File: config.mk
export PLATFORM = ihp-sg13g2
export DESIGN_NAME = exec_sequencer
export DESIGN_NICKNAME = d
export VERILOG_FILES = /design/src/rtl/cpu_pkg.sv /design/src/rtl/reg_file4.sv /design/src/rtl/exec_sequencer.sv
export SDC_FILE = /design/constraint.sdc
export NUM_CORES = 1
export LEC_CHECK = 0
export ABC_AREA = 1
export ABC_CLOCK_PERIOD_IN_PS = 1000
export BUFFER_PORTS_ARGS = -buffer_cell sg13g2_buf_1
export CAP_MARGIN = 5
export CORE_UTILIZATION = 45
export DETAILED_ROUTE_END_ITERATION = 10
export PLACE_DENSITY_LB_ADDON = 0.3
export SLEW_MARGIN = 10
export SYNTH_ARGS = -nofsm -noshare
export SYNTH_HDL_FRONTEND = slang
export SYNTH_SLANG_ARGS = --single-unit
File: constraint.sdc
create_clock -name clk -period 1 [get_ports clk]
set_input_delay 0.05 -clock clk [delete_from_list [all_inputs] [get_ports clk]]
set_output_delay 0.05 -clock clk [all_outputs]
set_load 0.03 [all_outputs]
File: src/rtl/cpu_pkg.sv
// Shared encodings for the three-phase execution sequencer: opcodes, FSM states
// and the instruction word layout.
package cpu_pkg;

    typedef enum logic [1:0] {
        OP_ADD   = 2'd0,
        OP_SUB   = 2'd1,
        OP_XOR   = 2'd2,
        OP_MOVBR = 2'd3
    } opcode_e;

    typedef enum logic [1:0] {
        ST_FETCH = 2'd0,
        ST_EXEC  = 2'd1,
        ST_WB    = 2'd2
    } state_e;

    localparam int INSTR_W   = 8;
    localparam int OPC_LSB   = 6;
    localparam int ADDRS_LSB = 2;
    localparam int ADDRS_W   = 4;
    localparam int RD_LSB    = 4;
    localparam int RS_LSB    = 2;
    localparam int RM_LSB    = 0;
    localparam int NUM_REGS  = 4;

    // Field order matches the bit positions above; addrs overlays {rd, rs}.
    typedef struct packed {
        opcode_e    opcode;
        logic [1:0] rd;
        logic [1:0] rs;
        logic [1:0] rm;
    } instr_t;

    function automatic logic [ADDRS_W-1:0] instr_addrs(input instr_t i);
        return {i.rd, i.rs};
    endfunction

endpackage

File: src/rtl/reg_file4.sv
// Four-entry register file: two asynchronous operand read ports, an asynchronous
// debug read port and a single synchronous write port.
module reg_file4
    import cpu_pkg::*;
#(
    parameter int DATA_W = 8
) (
    input  logic              clk,
    input  logic              rst_n,
    input  logic [1:0]        ra0,
    output logic [DATA_W-1:0] rd0,
    input  logic [1:0]        ra1,
    output logic [DATA_W-1:0] rd1,
    input  logic [1:0]        dbg_sel,
    output logic [DATA_W-1:0] dbg_rdata,
    input  logic              we,
    input  logic [1:0]        wa,
    input  logic [DATA_W-1:0] wd
);

    logic [NUM_REGS-1:0][DATA_W-1:0] regs_q, regs_d;

    always_comb begin
        regs_d = regs_q;
        if (we) begin
            regs_d[wa] = wd;
        end
    end

    always_ff @(posedge clk or negedge rst_n) begin
        if (!rst_n) begin
            regs_q <= '0;
        end else begin
            regs_q <= regs_d;
        end
    end

    assign rd0       = regs_q[ra0];
    assign rd1       = regs_q[ra1];
    assign dbg_rdata = regs_q[dbg_sel];

endmodule

File: src/rtl/exec_sequencer.sv
// FETCH/EXEC/WB sequencer driving an external ALU: holds pc, flags, the toggle
// pin and the register file, and applies ALU results in the WB phase.
module exec_sequencer
    import cpu_pkg::*;
#(
    parameter int DATA_W = 8,
    parameter int PC_W   = 4
) (
    input  logic              clk,
    input  logic              rst_n,
    input  logic              run,
    output logic              fetch_req,
    output logic [PC_W-1:0]   fetch_pc,
    input  logic              fetch_valid,
    input  logic [7:0]        fetch_instr,
    output logic [1:0]        alu_opcode,
    output logic [PC_W-1:0]   alu_addrs,
    output logic [DATA_W-1:0] alu_din0,
    output logic [DATA_W-1:0] alu_din1,
    input  logic [DATA_W-1:0] alu_dout,
    input  logic              alu_carry,
    input  logic              alu_borrow,
    input  logic              alu_bcf,
    input  logic              alu_bbf,
    input  logic              alu_buc,
    input  logic              alu_toggle,
    output logic              toggle_q,
    input  logic              dbg_we,
    input  logic [1:0]        dbg_sel,
    input  logic [DATA_W-1:0] dbg_wdata,
    output logic [DATA_W-1:0] dbg_rdata
);

    state_e              state_q, state_d;
    logic [PC_W-1:0]     pc_q, pc_d;
    instr_t              instr_q, instr_d;
    logic                carry_q, carry_d;
    logic                borrow_q, borrow_d;
    logic                toggle_d;
    logic [1:0]          alu_opcode_q, alu_opcode_d;
    logic [PC_W-1:0]     alu_addrs_q, alu_addrs_d;
    logic [DATA_W-1:0]   alu_din0_q, alu_din0_d;
    logic [DATA_W-1:0]   alu_din1_q, alu_din1_d;

    instr_t              f_instr;
    logic                fetch_hs;
    logic                br_flag, br_taken;
    logic [1:0]          ra0, ra1;
    logic [DATA_W-1:0]   rd0, rd1;
    logic                rf_we;
    logic [1:0]          rf_wa;
    logic [DATA_W-1:0]   rf_wd;
    logic                unused_instr_rm;

    assign f_instr         = instr_t'(fetch_instr);
    assign fetch_hs        = fetch_req && fetch_valid;
    assign unused_instr_rm = ^instr_q.rm;

    // Operands are read straight from the incoming word so they are stable for all of EXEC and WB.
    assign ra0 = (f_instr.opcode == OP_MOVBR) ? f_instr.rm : f_instr.rd;
    assign ra1 = f_instr.rs;

    assign br_flag  = alu_bcf || alu_bbf || alu_buc;
    assign br_taken = alu_buc || (alu_bcf && carry_q) || (alu_bbf && borrow_q);

    reg_file4 #(.DATA_W(DATA_W)) u_rf (
        .clk       (clk),
        .rst_n     (rst_n),
        .ra0       (ra0),
        .rd0       (rd0),
        .ra1       (ra1),
        .rd1       (rd1),
        .dbg_sel   (dbg_sel),
        .dbg_rdata (dbg_rdata),
        .we        (rf_we),
        .wa        (rf_wa),
        .wd        (rf_wd)
    );

    always_ff @(posedge clk or negedge rst_n) begin
        if (!rst_n) begin
            state_q <= ST_FETCH;
        end else begin
            state_q <= state_d;
        end
    end

    always_comb begin
        state_d = state_q;
        case (state_q)
            ST_FETCH: if (fetch_hs) state_d = ST_EXEC;
            ST_EXEC:  state_d = ST_WB;
            ST_WB:    state_d = ST_FETCH;
            default:  state_d = ST_FETCH;
        endcase
    end

    always_comb begin
        fetch_req = rst_n && run && (state_q == ST_FETCH);
        fetch_pc  = pc_q;
    end

    always_comb begin
        pc_d         = pc_q;
        instr_d      = instr_q;
        carry_d      = carry_q;
        borrow_d     = borrow_q;
        toggle_d     = toggle_q;
        alu_opcode_d = alu_opcode_q;
        alu_addrs_d  = alu_addrs_q;
        alu_din0_d   = alu_din0_q;
        alu_din1_d   = alu_din1_q;
        rf_we        = 1'b0;
        rf_wa        = '0;
        rf_wd        = '0;
        case (state_q)
            ST_FETCH: begin
                if (fetch_hs) begin
                    instr_d      = f_instr;
                    alu_opcode_d = f_instr.opcode;
                    alu_addrs_d  = PC_W'(instr_addrs(f_instr));
                    alu_din0_d   = rd0;
                    alu_din1_d   = (f_instr.opcode == OP_MOVBR) ? '0 : rd1;
                end else if (!run && dbg_we) begin
                    rf_we = 1'b1;
                    rf_wa = dbg_sel;
                    rf_wd = dbg_wdata;
                end
            end
            ST_WB: begin
                toggle_d = toggle_q ^ alu_toggle;
                pc_d     = pc_q + PC_W'(1);
                rf_wa    = instr_q.rd;
                rf_wd    = alu_dout;
                case (instr_q.opcode)
                    OP_ADD: begin
                        rf_we   = 1'b1;
                        carry_d = alu_carry;
                    end
                    OP_SUB: begin
                        rf_we    = 1'b1;
                        borrow_d = alu_borrow;
                    end
                    OP_XOR: rf_we = 1'b1;
                    default: begin
                        // A branch flag suppresses the move even when the branch falls through.
                        if (br_taken) begin
                            pc_d = alu_addrs_q;
                        end else if (!br_flag) begin
                            rf_we = 1'b1;
                        end
                    end
                endcase
            end
            default: ;
        endcase
    end

    always_ff @(posedge clk or negedge rst_n) begin
        if (!rst_n) begin
            pc_q         <= '0;
            instr_q      <= '0;
            carry_q      <= 1'b0;
            borrow_q     <= 1'b0;
            toggle_q     <= 1'b0;
            alu_opcode_q <= '0;
            alu_addrs_q  <= '0;
            alu_din0_q   <= '0;
            alu_din1_q   <= '0;
        end else begin
            pc_q         <= pc_d;
            instr_q      <= instr_d;
            carry_q      <= carry_d;
            borrow_q     <= borrow_d;
            toggle_q     <= toggle_d;
            alu_opcode_q <= alu_opcode_d;
            alu_addrs_q  <= alu_addrs_d;
            alu_din0_q   <= alu_din0_d;
            alu_din1_q   <= alu_din1_d;
        end
    end

    assign alu_opcode = alu_opcode_q;
    assign alu_addrs  = alu_addrs_q;
    assign alu_din0   = alu_din0_q;
    assign alu_din1   = alu_din1_q;

endmodule

; ---- Yosys cells after proc, flatten, opt, wreduce, memory -nomap -nowiden
; Cells that the tools add are included.
[op_classes]
eq_ne = 6
bitwise_logic = 1
muxes = 27
n_reduce_logical = 18
order_cmp = 5
add_sub_neg = 1
[op_table]
columns = op, n
row1 = $mux 8, 7
row2 = $bmux 8 s2, 3
row3 = $bwmux 32, 1
row4 = $demux 8 s2, 1
row5 = $pmux 8 s2, 1
row6 = $lt 2x3->1 const B, 4
row7 = $mux 2, 4
row8 = $mux 4, 2
row9 = $pmux 2 s2, 2
row10 = $logic_and 1x1->1, 7
row11 = $eq 2x2->1 const B, 3
row12 = $reduce_and 2->1, 3
row13 = $mux 1, 5
row14 = $add 4x1->4 const B, 1
row15 = $eq 2x1->1 const B, 2
row16 = $logic_not 2->1, 2
row17 = $logic_or 1x1->1, 4
row18 = $reduce_or 3->1, 1
row19 = $ge 2x1->1 const B, 1
row20 = $ne 2x2->1 const B, 1
row21 = $pmux 1 s2, 1
row22 = $logic_not 1->1, 1
row23 = $xor 1x1->1, 1
[word_totals]
regBits = 65
input_bits = 37
output_inout_bits = 36

; ---- Longest topological paths before layout
[logic_depth]
ltp_word = 10
depth_mapped = 12
ltp_nobuf = 9

; ---- Cells and area by module
; From an unflattened synthesis, not the netlist that was laid out.
[hier_totals]
hier_cells = 560
area_unflattened_um2 = 7283.0
[by_module_without_submodules]
columns = module, instances, area_each_um2, cells_per_inst
row1 = reg_file4, 1, 4407.2, 388
row2 = exec_sequencer, 1, 2875.8, 172

; ---- Worst setup path after synthesis
; Ideal clock, no wire load.
[synth_timing]
path_type = reg-to-reg
from = register state_q[1]
to = register alu_din1_q[3], in the netlist alu_din1[3]
path_slack_ns = -0.018
stages_incl_launch_ff = 7
arrival_time_ns = 0.890
setup_time_ns = 0.128
path_buffers = 2
t_required_ns = 0.872
cell_sequence = dfrbpq_1 nor2_2 and3_1 nand2_1 buf_4 buf_4 o21ai_1
[synth_via]
elab_chain_cells = 4
[synth_lines]
columns = item, line_no
row1 = from (decl), exec_sequencer.sv:34  ; state_e state_q, state_d;
row2 = from (signal assigned), exec_sequencer.sv:84  ; state_q <= state_d;
row3 = $logic_not 2->1, exec_sequencer.sv:99  ; fetch_req = rst_n && run && (state_q == ST_FETCH);
row4 = $logic_and 1x1->1, exec_sequencer.sv:99
row5 = net fetch_req, exec_sequencer.sv:12  ; output logic fetch_req,
row6 = $logic_and 1x1->1, exec_sequencer.sv:56  ; assign fetch_hs = fetch_req && fetch_valid;
row7 = $reduce_and 2->1 (no source line), n/a
row8 = to (signal assigned), exec_sequencer.sv:179  ; alu_din1_q <= alu_din1_d;
row9 = to (decl), exec_sequencer.sv:43  ; logic [DATA_W-1:0] alu_din1_q, alu_din1_d;
; The timed path passes the listed nets, and every way through them passes these cells.
; A chain may end at the register's enable or synchronous reset.

; ---- Worst setup path in the final report
[layout_timing]
from = register state_q[1]
to = register u_rf.regs_q[18] (netlist bit)
[layout_via]
elab_chain_cells = 10
[layout_lines]
columns = item, line_no
row1 = $logic_not 2->1, "exec_sequencer.sv:99, exec_sequencer.sv:116"
row2 = $logic_and 1x1->1, exec_sequencer.sv:99
row3 = $logic_and 1x1->1, exec_sequencer.sv:56
row4 = $mux 2, exec_sequencer.sv:118  ; if (fetch_hs) begin
row5 = $pmux 2 s2, exec_sequencer.sv:116  ; case (state_q)
row6 = $lt 2x3->1 (implied by the code) / $ge 2x1->1 (equally long branches), reg_file4.sv:26  ; regs_d[wa] = wd;
row7 = $logic_and 1x1->1 (implied by the code), reg_file4.sv:26
row8 = $mux 8 (implied by the code), reg_file4.sv:26
row9 = $demux 8 s2, reg_file4.sv:26
row10 = $bwmux 32, reg_file4.sv:26
row11 = to (signal assigned), reg_file4.sv:34  ; regs_q <= regs_d;
row12 = to (decl), reg_file4.sv:21  ; logic [NUM_REGS-1:0][DATA_W-1:0] regs_q, regs_d;
; Parallel ways exist; a longest one is shown, timed or not.

==> impl_metrics.py <==
metrics = {
    "timing": {
        "drv_slew": 0,
        "max_freq_ghz": 0.9207,
        "layout_worst_path_cycle_share_pct": 108.6,
        "setup_viol": 53,
        "rsz0062_at_grt": "true",
        "tightest_slew_ns": 0.2479,
        "fin_skew_ns": 0.006393,
        "hold_viol": 0,
        "setup_ws_ns": -0.08609,
        "slew_headroom_pct": 90.11,
        "fin_crit_ns": 1.086,
        "drv_fanout": 1,
    },
    "outcome": {
        "status": "finished, violations left",
        "violations": "fanout limit, setup timing",
    },
    "route": {
        "remaining_drc_errors": 0,
        "route.metal4.wl_um": 609,
        "wire_per_inst_um": 24.06,
        "viasPerCell": 5.950,
        "dr.pass1.iters": 4,
        "top_layer": "Metal4",
        "vias": 4028,
        "wirelength_um": 16290,
        "drtIter0Drc": 195,
        "ant_nets": 0,
        "wl_metal2_um": 8789,
        "metal3_length_um": 6887,
    },
    "global_routing": {
        "grt_max_degree": 17,
        "grt_pass1_vias": 3860,
        "grt_overflow_total": 0,
        "grt_usage_pct": 8.492,
        "grt_pass1_wl_um": 24780,
        "antenna_found_initial": 0,
    },
    "floorplan": {
        "die_y_um": 159.0,
        "coreArea_um2": 14920,
        "die_area_um2": 25290,
        "start_util_pct": 46.40,
        "io_pins": 73,
        "die_w_um": 159.0,
        "well_tap_count": 0,
        "fp-row-count": 32,
    },
    "logic_synthesis": {
        "synth_nets": 528,
        "synth_top_area_share_pct": 44.58,
        "synth_area_um2": 6924,
        "ys_seq_area_share_pct": 44.58,
        "syn_inst": 491,
        "yosys.area.top_type": "dfrbpq_1",
        "ys_warn_count": 1,
        "synth_cell_types": 27,
        "ys_seq_elements": 63,
        "synthTopCellsByArea": "dfrbpq_1 (45%), nand2_1 (17%), a21oi_1 (5.2%), nand4_1 (5.0%), nand3_1 (4.3%)",
        "avgSynthCellArea_um2": 14.10,
    },
    "final_layout": {
        "drive_above_1_share_pct": 25.85,
        "final_nets": 715,
        "area_delta_synth_final_pct": 32.99,
        "diodes": 0,
        "ff_latch_area_um2": 3132,
        "fin_util_pct": 61.71,
        "multiInputGateArea_um2": 3380,
        "fillers": 794,
        "most-common-layout-cells": "buf_1 (138), nand2_1 (124), nand2_2 (43), dfrbpq_1 (38), buf_8 (35)",
        "stdcell_count": 677,
        "design_area_um2": 9208,
        "final_common_cell": "buf_1",
    },
    "clocking": {
        "root_buffer": "buf_4",
        "cts_buffer_depth": 2,
        "cts_inserted_buffers": 17,
        "clkTransAtPathRegs_ns": 0.03,
        "tritoncts": "built",
        "clock-sinks": 63,
        "clk_latency_ns": 0.34,
        "h-tree-depth": 4,
    },
    "run": {
        "maxCapViolations": 0,
    },
    "worst_hold_path": {
        "hp-class": "input port to flop",
    },
    "pwr": {
        "vdd_drop_max_v": 0.01038,
        "leakagePower_uw": 0.4214,
        "p_total_uw": 7905,
        "power.density_nw_per_um2": 858.5,
    },
    "place": {
        "routabilityCongestion": 0.5195,
        "dp_hpwl_um": 12250,
        "placed_cell_area_um2": 7869,
        "port_buffers": 72,
        "dp_cells": 613,
        "place_ws_ns": -0.08155,
    },
    "worst_setup_path": {
        "criticalPathCategory": "flop to flop",
        "worstSetupEndpointType": "flop",
        "critPathLaunchType": "flop",
        "path_max_fanout": 8,
        "arrival_ns": 1.30,
        "cp.required_ns": 1.21,
    },
}
Yosys cell counts:
cell type / instances
nand4_1: 32
o21ai_1: 22
nor2_2: 3
nor2b_1: 1
nor3_1: 1
inv_8: 2
nand2b_1: 7
nand3b_1: 8
nand2b_2: 10
buf_2: 11
nor2_1: 6
a21oi_1: 40
and3_1: 1
nor2b_2: 2
a21oi_2: 2
buf_1: 6
a22oi_1: 16
xnor2_1: 1
nand3_1: 33
mux2_1: 5
buf_8: 5
inv_2: 3
dfrbpq_1: 63
nand2_2: 4
buf_4: 10
inv_1: 34
nand2_1: 163
timing repair:
item	CTS	global route
gates resized for setup	29	88
endpoints found under the setup margin	50	67
setup buffers	8	33
hold endpoints to repair	7	0
hold buffers	7	0
pin swaps	13	44
cell families (layout without fill, tap and decap cells):
kind of cell / Yosys count / count (layout) / share of synthesized area (%)
AO/OA/AOI/OAI: 80 / 80 / 11.05
XOR/XNOR: 1 / 1 / 0.2097
multiplexers: 5 / 5 / 1.310
flip-flops: 63 / 63 / 44.58
buffers and inverters: 71 / 257 / 9.382
AND/OR/NAND/NOR: 271 / 271 / 33.47
worst paths after layout:
kind                                               endpoint  depth (start not counted)                    from  slack [ns]
max in group asynchronous           fetch_pc[1]$_DFFE_PN0P_                          4                   rst_n        0.42
worst max-delay path            u_rf.regs_q[18]$_DFFE_PN0P_                         10  state_q[1]$_DFFE_PN0P_       -0.09
worst min register to register       state_q[1]$_DFFE_PN0P_                          1  state_q[1]$_DFFE_PN0P_        0.27
worst max register to register  u_rf.regs_q[18]$_DFFE_PN0P_                         10  state_q[1]$_DFFE_PN0P_       -0.09
min in group asynchronous       u_rf.regs_q[20]$_DFFE_PN0P_                          3                   rst_n        0.20
worst min-delay path                alu_din1[7]$_DFFE_PN0P_                          5             fetch_valid        0.05
worst max-delay path, cell delays in order (launching register included):
cell and delay (ns):
dfrbpq_2 0.20, inv_2 0.03, nor2_2 0.10, nand2_2 0.07
nor2b_2 0.09, buf_8 0.09, inv_8 0.03, buf_2 0.07
buf_8 0.08, nand4_1 0.15, nand2_1 0.06
layout make-up:
cell class	instances	share of cell area, %
Clock buffer	17	4.256
Clock inverter	1	0.05911
Inverter	39	2.837
Multi-Input combinational cell	357	36.71
Sequential cell	63	34.01
Timing Repair Buffer	200	22.13
power by group:
group / internal, uW / total [uW] / switching (uW)
logic: 677 / 1650 / 975
clock network: 1210 / 1930 / 723
registers: 4070 / 4320 / 252
total: 5960 / 7900 / 1950
layer usage:
metal   vias to the layer above  track usage (%)
Metal5                        -                0
Metal4                        0           0.2309
Metal3                      112            13.04
Metal2                     1854            21.76
Metal1                     2062                -
through the flow:
stage | TNS, ns | hold slack, ns
floorplan | 0 | 0.1470
global placement | -1.476 | 0.2317
detailed placement | -2.012 | 0.2441
CTS | -0.8800 | 0.004189
global route | -7.554 | 0.04332
finish | -2.353 | 0.04959
state kept, by name, indices dropped and copies added, names as in the netlist:
register / flops
u_rf.regs_q: 32
alu_din0: 8
alu_din1: 8
fetch_pc: 4
alu_addrs: 2
alu_opcode: 2
instr_q: 2
state_q: 2
borrow_q: 1
carry_q: 1
toggle_q: 1
Note: power is estimated with default switching activity, not from simulation.
